### config.mk
export PLATFORM = ihp-sg13g2
export DESIGN_NAME = multicycle_ctrl_fsm
export DESIGN_NICKNAME = d
export VERILOG_FILES = /design/src/rtl/multicycle_ctrl_fsm.sv
export SDC_FILE = /design/constraint.sdc
export NUM_CORES = 1
export LEC_CHECK = 0
export ABC_AREA = 0
export ABC_CLOCK_PERIOD_IN_PS = 1800
export BUFFER_PORTS_ARGS = -buffer_cell sg13g2_buf_2
export CAP_MARGIN = 20
export CORE_AREA = 30 30 93 96
export CTS_BUF_LIST = sg13g2_buf_16
export DETAILED_ROUTE_END_ITERATION = 8
export DIE_AREA = 0 0 123 126
export SETUP_SLACK_MARGIN = 0.15
export SYNTH_ARGS = -nofsm -noshare
export SYNTH_HDL_FRONTEND = slang
export SYNTH_SLANG_ARGS = --single-unit
### constraint.sdc
create_clock -name clk -period 1.8 [get_ports clk]
set_clock_uncertainty 0.2 [all_clocks]
set_input_delay 0.18 -clock clk [delete_from_list [all_inputs] [get_ports clk]]
set_output_delay 0.18 -clock clk [all_outputs]
set_load 0.01 [all_outputs]
### src/rtl/multicycle_ctrl_fsm.sv
// Main control FSM for the multicycle RV32I core: sequences the shared ALU and
// the shared instruction/data memory port, stalling on the mem_ready handshake.
module multicycle_ctrl_fsm (
  input  logic       clk,
  input  logic       reset,
  input  logic [6:0] op,
  input  logic [2:0] funct3,
  input  logic       funct7b5,
  input  logic       Zero,
  input  logic       mem_ready,
  output logic       PCWrite,
  output logic       AdrSrc,
  output logic       MemWrite,
  output logic       IRWrite,
  output logic       RegWrite,
  output logic [1:0] ResultSrc,
  output logic [1:0] ALUSrcA,
  output logic [1:0] ALUSrcB,
  output logic [2:0] ImmSrc,
  output logic [2:0] ALUControl,
  output logic       instr_done,
  output logic       illegal_instr
);

  typedef enum logic [3:0] {
    S_FETCH    = 4'd0,
    S_DECODE   = 4'd1,
    S_MEMADR   = 4'd2,
    S_MEMREAD  = 4'd3,
    S_MEMWRITE = 4'd4,
    S_MEMWB    = 4'd5,
    S_EXECR    = 4'd6,
    S_EXECI    = 4'd7,
    S_ALUWB    = 4'd8,
    S_BRANCH   = 4'd9,
    S_JAL      = 4'd10,
    S_LUI      = 4'd11,
    S_AUIPC    = 4'd12
  } state_t;

  localparam logic [6:0] OP_LOAD  = 7'h03;
  localparam logic [6:0] OP_STORE = 7'h23;
  localparam logic [6:0] OP_RTYPE = 7'h33;
  localparam logic [6:0] OP_ITYPE = 7'h13;
  localparam logic [6:0] OP_BR    = 7'h63;
  localparam logic [6:0] OP_JAL   = 7'h6F;
  localparam logic [6:0] OP_LUI   = 7'h37;
  localparam logic [6:0] OP_AUIPC = 7'h17;

  localparam logic [2:0] IMM_I = 3'b000;
  localparam logic [2:0] IMM_S = 3'b001;
  localparam logic [2:0] IMM_B = 3'b010;
  localparam logic [2:0] IMM_U = 3'b100;

  localparam logic [2:0] ALU_ADD = 3'b000;
  localparam logic [2:0] ALU_SUB = 3'b001;
  localparam logic [2:0] ALU_AND = 3'b010;
  localparam logic [2:0] ALU_OR  = 3'b011;
  localparam logic [2:0] ALU_XOR = 3'b100;
  localparam logic [2:0] ALU_SLT = 3'b101;

  state_t     state_q, state_d;
  logic [2:0] alu_dec;

  always_ff @(posedge clk or posedge reset) begin
    if (reset) state_q <= S_FETCH;
    else       state_q <= state_d;
  end

  always_comb begin
    state_d = S_FETCH;
    case (state_q)
      S_FETCH:  state_d = mem_ready ? S_DECODE : S_FETCH;
      S_DECODE: begin
        case (op)
          OP_LOAD, OP_STORE: state_d = S_MEMADR;
          OP_RTYPE:          state_d = S_EXECR;
          OP_ITYPE:          state_d = S_EXECI;
          OP_BR:             state_d = S_BRANCH;
          OP_JAL:            state_d = S_JAL;
          OP_LUI:            state_d = S_LUI;
          OP_AUIPC:          state_d = S_AUIPC;
          default:           state_d = S_FETCH;
        endcase
      end
      S_MEMADR:   state_d = (op == OP_LOAD) ? S_MEMREAD : S_MEMWRITE;
      S_MEMREAD:  state_d = mem_ready ? S_MEMWB : S_MEMREAD;
      S_MEMWRITE: state_d = mem_ready ? S_FETCH : S_MEMWRITE;
      S_EXECR, S_EXECI, S_JAL, S_AUIPC: state_d = S_ALUWB;
      default:    state_d = S_FETCH;
    endcase
  end

  always_comb begin
    alu_dec = ALU_ADD;
    case (funct3)
      3'b000:  alu_dec = (op == OP_RTYPE && funct7b5) ? ALU_SUB : ALU_ADD;
      3'b010:  alu_dec = ALU_SLT;
      3'b100:  alu_dec = ALU_XOR;
      3'b110:  alu_dec = ALU_OR;
      3'b111:  alu_dec = ALU_AND;
      default: alu_dec = ALU_ADD;
    endcase
  end

  always_comb begin
    PCWrite       = 1'b0;
    AdrSrc        = 1'b0;
    MemWrite      = 1'b0;
    IRWrite       = 1'b0;
    RegWrite      = 1'b0;
    ResultSrc     = 2'b00;
    ALUSrcA       = 2'b00;
    ALUSrcB       = 2'b00;
    ImmSrc        = IMM_I;
    ALUControl    = ALU_ADD;
    instr_done    = 1'b0;
    illegal_instr = 1'b0;
    case (state_q)
      S_FETCH: begin
        ALUSrcB   = 2'b10;
        ResultSrc = 2'b10;
        IRWrite   = mem_ready;
        PCWrite   = mem_ready;
      end
      S_DECODE: begin
        ALUSrcA = 2'b01;
        ALUSrcB = 2'b01;
        ImmSrc  = IMM_B;
        case (op)
          OP_LOAD, OP_STORE, OP_RTYPE, OP_ITYPE,
          OP_BR, OP_JAL, OP_LUI, OP_AUIPC: illegal_instr = 1'b0;
          default:                          illegal_instr = 1'b1;
        endcase
      end
      S_MEMADR: begin
        ALUSrcA = 2'b10;
        ALUSrcB = 2'b01;
        ImmSrc  = (op == OP_LOAD) ? IMM_I : IMM_S;
      end
      S_MEMREAD: AdrSrc = 1'b1;
      S_MEMWRITE: begin
        AdrSrc     = 1'b1;
        MemWrite   = 1'b1;
        instr_done = mem_ready;
      end
      S_MEMWB: begin
        ResultSrc  = 2'b01;
        RegWrite   = 1'b1;
        instr_done = 1'b1;
      end
      S_EXECR: begin
        ALUSrcA    = 2'b10;
        ALUControl = alu_dec;
      end
      S_EXECI: begin
        ALUSrcA    = 2'b10;
        ALUSrcB    = 2'b01;
        ALUControl = alu_dec;
      end
      S_ALUWB: begin
        RegWrite   = 1'b1;
        instr_done = 1'b1;
      end
      S_BRANCH: begin
        ALUSrcA    = 2'b10;
        ALUControl = ALU_SUB;
        PCWrite    = (funct3 == 3'b000) ? Zero : (funct3 == 3'b001) ? ~Zero : 1'b0;
        instr_done = 1'b1;
      end
      S_JAL: begin
        ALUSrcA = 2'b01;
        ALUSrcB = 2'b10;
        PCWrite = 1'b1;
      end
      S_LUI: begin
        ImmSrc     = IMM_U;
        ResultSrc  = 2'b11;
        RegWrite   = 1'b1;
        instr_done = 1'b1;
      end
      S_AUIPC: begin
        ALUSrcA = 2'b01;
        ALUSrcB = 2'b01;
        ImmSrc  = IMM_U;
      end
      default: ;
    endcase
    // Async reset already forces FETCH selects; only the enables need masking here.
    if (reset) begin
      PCWrite       = 1'b0;
      MemWrite      = 1'b0;
      IRWrite       = 1'b0;
      RegWrite      = 1'b0;
      instr_done    = 1'b0;
      illegal_instr = 1'b0;
    end
  end

endmodule
==> out/results.ini, run 1 <==
[worst_setup_path]
cp.required_ns=1.42
worstSetupPathType=register to output pin
end_kind=output pin
cp-start-kind=register
regToRegSetupSlack_ns=0.62
cp.arrival_ns=1.07
path_max_fanout=8

[clock_tree]
cts.reportedPaths.clkPinSlew_ns=0.02
clock_latency_ns=0.11
cts_buffers=3
cts_tree=done
htreeDepth=1
cts_buffer_depth=2
cts_sinks=4
cts_resized=0
cts_setup_buffers=0
root_buffer=buf_16
cts_hold_buf=0

[final_layout]
final_area_sq_um=1760
reg_top3=state_q: 4 flops
antenna_cells=0
largest_reg_flops=4
top_register=state_q
drive_gt1_frac=0.258
final_common_cell=buf_2
area_growth_pct=32.3
nets=176
fin_util=0.439
nFillCells=282
final_cell_mix=33 x buf_2, 13 x o21ai_1, 10 x nand2b_1, 10 x a21oi_1

[global_route]
grt_use_metal2=0.0929
grtUsageTotal=0.0331
grt_pass1_wl_microns=5870
use_metal4=0
antenna_found_initial=0
grtUsagemetal3=0.0455
overflow=0
grt_pass1_vias=922
grt_most_used_layer=Metal2
grt_max_degree=9

[die]
die_y_microns=126
core_sq_um=4010
io_pins=34
start_util=0.332
num_tap_cells=0
dieArea_sq_um=15500
die_width_microns=123
rows=17

[power_and_ir_drop]
design_power_total_uw=531
pwr-share-comb=0.219
swShare=0.206
p_leak_uw=0.146
ir_drop_v=0.00256
power_density_nw_per_um2=302
power_switching_uw=110
p_int_uw=421
pwr-share-seq=0.244
power_frac_clock=0.537

[sta]
rsz0062_at_grt=no
fin_crit_sh=0.806
setup-tns-final_ns=0
tightest_slew_ns=0.249
fmax_ghz=0.689
drv_fanout=0
maxSlewHeadroom=0.901
hold_viol=0
setup_viol=0
slew_viol_final=0
period_minus_slack_ns=1.45

[synth]
yosys.cell_types.count=29
synth_nets=136
ys_ff_latch=4
synthFlopType=dfrbpq_1
seq_area_frac_synth=0.147
yosys-mux-area-fraction=0
yosys.area_share.simple=0.510
avgSynthCellArea_sq_um=11.0
synth-compound-area-share=0.232
synthTopCellsByArea=dfrbpq_1 15%, o21ai_1 8.9%, nand3b_1 8.6%, a21oi_1 6.8%, nand2b_1 6.8%
yosys.area_share.xor_xnor=0.0327
synth_warnings=1
synth_top_area_frac=0.147
synth_cells=121
synth_comb_area_leader=simple AND/OR/NAND/NOR gates
synth_area_leader_cell=dfrbpq_1
netlist_area_sq_um=1330

[min_path]
hold_path.class=primary input to register

[detailed_routing]
via_per_inst=5.77
drc=0
first_pass_iters=4
drtAntennaViolNets=0
wl_per_cell_microns=24.0
drt_iter0_drc=31
num_vias=918
wirelength_microns=3810

[flow_run]
drv_cap=0

[outcome]
status=finished clean

[place]
port_buffers=33
place_area_sq_um=1620
post-dp-hpwl_microns=3290
gp_congestion=0.541

==> through the flow <==
step	std cells	hold WS [ns]	setup WS (ns)
2_1_floorplan	121	0.126	0.682
3_3_place_gp	156	0.220	0.481
3_5_place_dp	156	0.232	0.457
4_1_cts	159	0.111	0.332
5_1_grt	159	0.125	0.257
6_report	159	0.107	0.349
==> worst max-delay path, cell delays in order, from the launching register on <==
cell and delay (ns):
dfrbpq_1 0.20, buf_1 0.15, nor2b_1 0.19, a21oi_1 0.11, o21ai_1 0.11, and2_1 0.11
buf_2 0.08
==> cells by family (layout without fill, tap and decap cells) <==
logic type	count (synthesis)	in the layout
DFF	4	4
and+or+nand+nor	70	70
buffers and inverters	13	51
AOI/OAI and AO/OA	31	31
xor gates and xnor gates	3	3
==> cell type report <==
cell class,count,area (sq um),share of cell area
Clock buffer,3,136,0.0773
Inverter,6,32.7,0.0186
Multi-Input combinational cell,104,1030,0.586
Sequential cell,4,196,0.111
Timing Repair Buffer,42,365,0.207
==> cells in the mapped netlist, types with 3 or more instances <==
master	count
nand2b_1	10
nor4_1	3
a22oi_1	3
nor2b_1	7
nand3b_1	9
dfrbpq_1	4
nor2_1	9
a21oi_1	10
and2_1	5
a21o_1	3
nand3_1	3
buf_1	4
nand2_1	6
or2_1	5
o21ai_1	13
nor3_1	5
inv_1	6
==> path summary, 6_finish.rpt <==
path                                       from              endpoint  cells past startpoint
setup / recovery           state_q[3]$_DFF_PP0_            instr_done                      6
hold / removal                            op[3]  state_q[3]$_DFF_PP0_                      4
setup reg to reg           state_q[3]$_DFF_PP0_  state_q[2]$_DFF_PP0_                      5
hold reg to reg            state_q[3]$_DFF_PP0_  state_q[0]$_DFF_PP0_                      3
max in group asynchronous                 reset  state_q[3]$_DFF_PP0_                      2
min in group asynchronous                 reset  state_q[2]$_DFF_PP0_                      2
==> layer usage <==
layer / wire length [microns] / share of wire
Metal2: 2340 / 0.61
Metal5: 0 / 0
Metal3: 1420 / 0.37
Metal4: 48 / 0.013
==> power by group through the flow <==
stage          Sequential, uW  Clock (uW)  Combinational, uW
2_1_floorplan             130           0               67.8
3_3_place_gp              130           0                116
3_5_place_dp              130           0                117
4_1_cts                   129         288                118
5_1_grt                   130         294                129
6_report                  129         285                116
Note: power is estimated with default switching activity, not from simulation.
==> run 2: changes to the inputs <==
--- a/config.mk
+++ b/config.mk
@@ -6,7 +6,7 @@
 export NUM_CORES = 1
 export LEC_CHECK = 0
 export ABC_AREA = 0
-export ABC_CLOCK_PERIOD_IN_PS = 1800
+export ABC_CLOCK_PERIOD_IN_PS = 1200
 export BUFFER_PORTS_ARGS = -buffer_cell sg13g2_buf_2
 export CAP_MARGIN = 20
 export CORE_AREA = 30 30 93 96
==> constraint.sdc (replaced) <==
create_clock -name clk -period 1.2 [get_ports clk]
set_clock_uncertainty 0.2 [all_clocks]
set_input_delay 0.12 -clock clk [delete_from_list [all_inputs] [get_ports clk]]
set_output_delay 0.12 -clock clk [all_outputs]
set_load 0.01 [all_outputs]
==> run 2 against run 1 <==
Against the previous run:
- the run now ends with negative setup slack unresolved
- count of clock-buffer cells in the layout is the same
- utilization grew 14 points
- cell count grew 21%
- register-to-register slack lost 0.57 ns
- routed wire length grew 26%
- sequential share of layout area shrank 2.3 points
- via count grew 21%
- setup slack lost 0.37 ns
- critical path depth is the same
- clock power grew 51%
==> out/results.ini, run 2 (synthesis results as in run 1) <==
[sta]
drv_fanout=0  ; unchanged
maxSlewHeadroom=0.932  ; +0.0310
slew_viol_final=0  ; unchanged
hold_viol=0  ; unchanged
fin_crit_sh=1.01
rsz0062_at_grt=yes
hold_ws_ns=0.0613  ; -0.0457 ns
tightest_slew_ns=0.172  ; -0.0777 ns
worst_slack_ns=-0.0179  ; -0.367 ns
fmax_ghz=0.821
setup_viol=3  ; +3
period_minus_slack_ns=1.22

[worst_setup_path]
path_cells=buf_4 -> nor2b_1 -> a21oi_1 -> o21ai_1 -> and2_1 -> buf_2
cp.required_ns=0.88  ; -0.54 ns
end_kind=output pin
path_max_fanout=5  ; -3
cp.arrival_ns=0.90  ; -0.17 ns
cpPeakStageDelay_ns=0.21  ; about the same
crit_family=flip-flops
crit_slowest_cell=dfrbpq_2
cp-start-kind=register
worstSetupPathType=register to output pin
cp.buffers_inverters=2  ; unchanged

[detailed_routing]
num_vias=1110  ; +21%
wl_metal2_microns=3030  ; +30%
drtAntennaViolNets=0  ; unchanged
wl_per_cell_microns=24.9  ; +3.8%
drc=0  ; unchanged
via_per_inst=5.75  ; -0.39%
wl_metal3_microns=1620  ; +14%
first_pass_iters=4  ; unchanged
wirelength_microns=4800  ; +26%
metal4_length_microns=142  ; +200%
drt_iter0_drc=102  ; +230%

[place]
place_area_sq_um=1740  ; +6.9%
port_buffers=33  ; unchanged
post-dp-hpwl_microns=3460  ; +5.1%
gp_congestion=0.525  ; -2.8%
preCtsSetupSlack_ns=0.0159  ; -0.441 ns
dp_cells=171  ; +9.6%

[outcome]
status=finished, violations left
violations=negative setup slack

[final_layout]
top_register=state_q
drive_gt1_frac=0.430  ; +0.172
antenna_cells=0  ; unchanged
final_cell_mix=42 x buf_2, 23 x buf_1, 13 x o21ai_1
nFillCells=251  ; -11%
nets=210  ; +19%
stdcell_count=193  ; +21%
largest_reg_flops=4  ; unchanged
final_common_cell=buf_2
area_growth_pct=73.4
reg_top3=state_q: 4 flops
final_area_sq_um=2310  ; +31%

[die]
io_pins=34  ; unchanged
rows=17  ; unchanged
start_util=0.332  ; unchanged
die_width_microns=123  ; unchanged
dieArea_sq_um=15500  ; unchanged
die_y_microns=126  ; unchanged
num_tap_cells=0  ; unchanged
core_sq_um=4010  ; unchanged

[clock_tree]
cts_tree=done
htreeDepth=1  ; unchanged
cts_buffer_depth=2  ; unchanged
root_buffer=buf_16
clock_latency_ns=0.12  ; about the same
cts_hold_buf=0  ; unchanged
cts.reportedPaths.clkPinSlew_ns=0.02  ; about the same
cts_sinks=4  ; unchanged
cts_buffers=3  ; unchanged

[global_route]
grt_pass1_wl_microns=6640  ; +13%
antenna_found_initial=0  ; unchanged
grt_max_degree=8  ; -1
grtUsageTotal=0.0378  ; +0.00470
overflow=0  ; unchanged
grt_pass1_vias=1023  ; +11%

[power_and_ir_drop]
ir_drop_v=0.00241  ; -6.0%
power_density_nw_per_um2=388  ; +29%
p_leak_uw=0.123  ; -16%
design_power_total_uw=894  ; +68%

[min_path]
hold_path.class=primary input to register

[flow_run]
drv_cap=0  ; unchanged

-- run 2: changes by cell type in the layout (fill, tap and decap cells not counted), moves of 3 or more --
cell	before	now
nor2b_2	1	5
buf_2	33	42
a21oi_2	0	3
nor2_1	9	6
dfrbpq_2	0	4
buf_8	0	8
nor2_2	1	4
nor2b_1	7	3
dfrbpq_1	4	0
a21oi_1	10	7
buf_1	9	23
-- run 2: layout make-up --
cell class	count	area (sq um)	area share
Multi-Input combinational cell	104	1120	0.485
Timing Repair Buffer	76	811	0.352
Sequential cell	4	203	0.0881
Clock buffer	3	136	0.0590
Inverter	6	38.1	0.0165
-- run 2: repair_timing --
action	in CTS	in global routing
setup endpoints to repair	23	23
pin swaps	12	17
resized for setup	28	22
setup buffers	13	6
-- run 2: through the flow --
stage / utilization / TNS [ns]
finish: 0.575 / -0.0353
global route: 0.575 / -0.474
CTS: 0.522 / 0
detailed placement: 0.433 / 0
global placement: 0.433 / 0
floorplan: - / 0
-- run 2: tightest hold or removal path, stage by stage --
cell and delay (ns):
buf_2 0.07, inv_1 0.04, nand2_1 0.04, a221oi_1 0.07
-- run 2: per-layer routing --
metal	global-route usage	vias up	part of all wire
Metal1	-	572	-
Metal2	0.117	508	0.63
Metal4	0	0	0.030
Metal3	0.0441	30	0.34
Metal5	0	-	0
-- run 2: path summary, 6_finish.rpt --
check / slack, ns / from / cells after the start / to
max: -0.02 / state_q[2]$_DFF_PP0_ / 6 / instr_done
min: 0.06 / op[3] / 4 / state_q[3]$_DFF_PP0_
max reg2reg: 0.05 / state_q[3]$_DFF_PP0_ / 6 / state_q[3]$_DFF_PP0_
min reg2reg: 0.33 / state_q[3]$_DFF_PP0_ / 4 / state_q[0]$_DFF_PP0_
max in group asynchronous: 0.60 / reset / 2 / state_q[2]$_DFF_PP0_
min in group asynchronous: 0.18 / reset / 2 / state_q[0]$_DFF_PP0_
-- run 2: report_power, final --
part           switching (uW)  internal, uW  total, uW
sequential               6.29           191        197
clock                    68.5           362        431
combinational             121           144        266
total                     196           698        894
==> run 3: changes to the inputs <==
--- a/config.mk
+++ b/config.mk
@@ -14,6 +14,7 @@
 export DETAILED_ROUTE_END_ITERATION = 8
 export DIE_AREA = 0 0 123 126
 export SETUP_SLACK_MARGIN = 0.15
+export SKIP_LAST_GASP = 1
 export SYNTH_ARGS = -nofsm -noshare
 export SYNTH_HDL_FRONTEND = slang
 export SYNTH_SLANG_ARGS = --single-unit
==> run 3 against run 2 <==
Against the previous run:
- the run still ends with negative setup slack unresolved
- sequential power barely moved
- die area did not move
- count of clock-buffer cells in the layout did not move
- non-clock buffer count did not move
- cell count did not move
- clock power barely moved
- critical path depth did not move
- sequential share of layout area rose by 0.084 points
- total power fell by 1.1%
- flip-flop and latch count did not move
==> out/results.ini, run 3 (synthesis results as in run 1) <==
[place]
port_buffers=33  ; unchanged
preCtsSetupSlack_ns=0.0159  ; unchanged
gp_congestion=0.525  ; unchanged
post-dp-hpwl_microns=3460  ; unchanged

[worst_setup_path]
worstSetupPathType=register to output pin
path_max_fanout=5  ; unchanged
reg2reg_depth=6  ; unchanged
cp.required_ns=0.88  ; about the same
startpoint=state_q[2]$_DFF_PP0_
cp.depth=6  ; unchanged
cpPeakStageDelay_ns=0.22  ; about the same
crit_family=flip-flops
end_kind=output pin
cp-start-kind=register
cp.buffers_inverters=2  ; unchanged
reg2reg_from=state_q[3]$_DFF_PP0_
cp.arrival_ns=0.89  ; about the same
crit_slowest_cell=dfrbpq_2
path_cells=buf_4 -> nor2b_2 -> nand3b_1 -> a21o_1 -> o21ai_1 -> buf_2

[final_layout]
fin_util=0.570  ; -0.00543
final_cell_mix=43 x buf_2, 23 x buf_1, 13 x o21ai_1
drive_gt1_frac=0.425  ; -0.00518
final_common_cell=buf_2
top_register=state_q
antenna_cells=0  ; unchanged
nets=210  ; unchanged
area_growth_pct=71.8
largest_reg_flops=4  ; unchanged
reg_top3=state_q: 4 flops

[power_and_ir_drop]
p_leak_uw=0.124  ; +1.3%
power_density_nw_per_um2=387  ; -0.14%
ir_drop_v=0.00244  ; +1.4%

[outcome]
status=finished, violations left
violations=negative setup slack

[sta]
setup-tns-final_ns=-0.0207  ; +0.0146 ns
rsz0062_at_grt=yes
maxSlewHeadroom=0.933  ; +0.00108
hold_viol=0  ; unchanged
hold_ws_ns=0.0651  ; +0.00377 ns
fin_crit_sh=1.01  ; -0.00517
period_minus_slack_ns=1.21  ; -0.00620 ns
tightest_slew_ns=0.169  ; -0.00271 ns
worst_slack_ns=-0.0117  ; +0.00620 ns
setup_viol=2  ; -1
slew_viol_final=0  ; unchanged
fmax_ghz=0.825  ; +0.51%
drv_fanout=0  ; unchanged

[global_route]
grt_pass1_vias=1023  ; unchanged
antenna_found_initial=0  ; unchanged
grt_pass1_wl_microns=6640  ; unchanged
overflow=0  ; unchanged
grt_max_degree=8  ; unchanged
grtUsageTotal=0.0378  ; unchanged

[clock_tree]
root_buffer=buf_16
cts_buffer_depth=2  ; unchanged
cts_sinks=4  ; unchanged
cts_tree=done
cts_hold_buf=0  ; unchanged
cts.reportedPaths.clkPinSlew_ns=0.02  ; about the same
clock_latency_ns=0.12  ; about the same
cts_buffers=3  ; unchanged
htreeDepth=1  ; unchanged

[detailed_routing]
wl_per_cell_microns=24.6  ; -0.88%
wirelength_microns=4760  ; -0.88%
first_pass_iters=4  ; unchanged
drtAntennaViolNets=0  ; unchanged
via_per_inst=5.76  ; about the same
drc=0  ; unchanged
num_vias=1111  ; +0.090%
drt_iter0_drc=95  ; -6.9%

[min_path]
whs_path_depth=4  ; unchanged
hold_path_startpoint=op[3]
hold_path.class=primary input to register

[die]
die_y_microns=126  ; unchanged
dieArea_sq_um=15500  ; unchanged
rows=17  ; unchanged
core_sq_um=4010  ; unchanged
num_tap_cells=0  ; unchanged
start_util=0.332  ; unchanged
die_width_microns=123  ; unchanged
io_pins=34  ; unchanged

[flow_run]
drv_cap=0  ; unchanged

[run 3: changes by cell type in the layout (fill, tap and decap cells not counted)]
cell / change
buf_2: +1
buf_8: -1
inv_2: +1
inv_4: -1
nor2_1: +1
nor2_2: -1
[run 3: worst register-to-register path: stages, from the launching register on]
cell and delay [ns]:
dfrbpq_2 0.21, buf_8 0.10, nand3b_1 0.13, buf_1 0.11
nand2b_1 0.06, nor2_1 0.04, a221oi_1 0.15
[run 3: report_power, final]
group	internal, uW	switching (uW)	total, uW
Combinational	138	118	256
Sequential	191	6.35	198
Clock	362	68.5	431
[run 3: layout make-up]
class	count	area, sq um
multi-input cells	104	1110
inverters	6	34.5
fillers	248	1730
clock buffers	3	136
flip-flops and latches	4	203
repair buffers	76	797
[run 3: worst paths after layout]
check,end,slack [ns]
min in group asynchronous,state_q[0]$_DFF_PP0_,0.17
max in group asynchronous,state_q[2]$_DFF_PP0_,0.61
min reg2reg,state_q[0]$_DFF_PP0_,0.32
max,ALUSrcB[0],-0.01
min,state_q[3]$_DFF_PP0_,0.07
max reg2reg,state_q[3]$_DFF_PP0_,0.04
[run 3: timing repair]
action                     4_1_cts  5_1_grt
setup endpoints to repair       23       23
resized for setup               28       19
setup buffers                   13        6
pin swaps                       12       16
[run 3: through the flow]
step,cells,total power [uW],area [sq um]
floorplan,121,296,1330
global placement,171,378,1740
global route,193,913,2280
detailed placement,171,381,1740
finish,193,884,2280
CTS,187,844,2090
[run 3: per-layer routing]
layer,global-route usage,wire (microns),up-vias
Metal4,0,209,0
Metal5,0,0,-
Metal3,0.0441,1640,34
Metal1,-,-,572
Metal2,0.117,2910,505
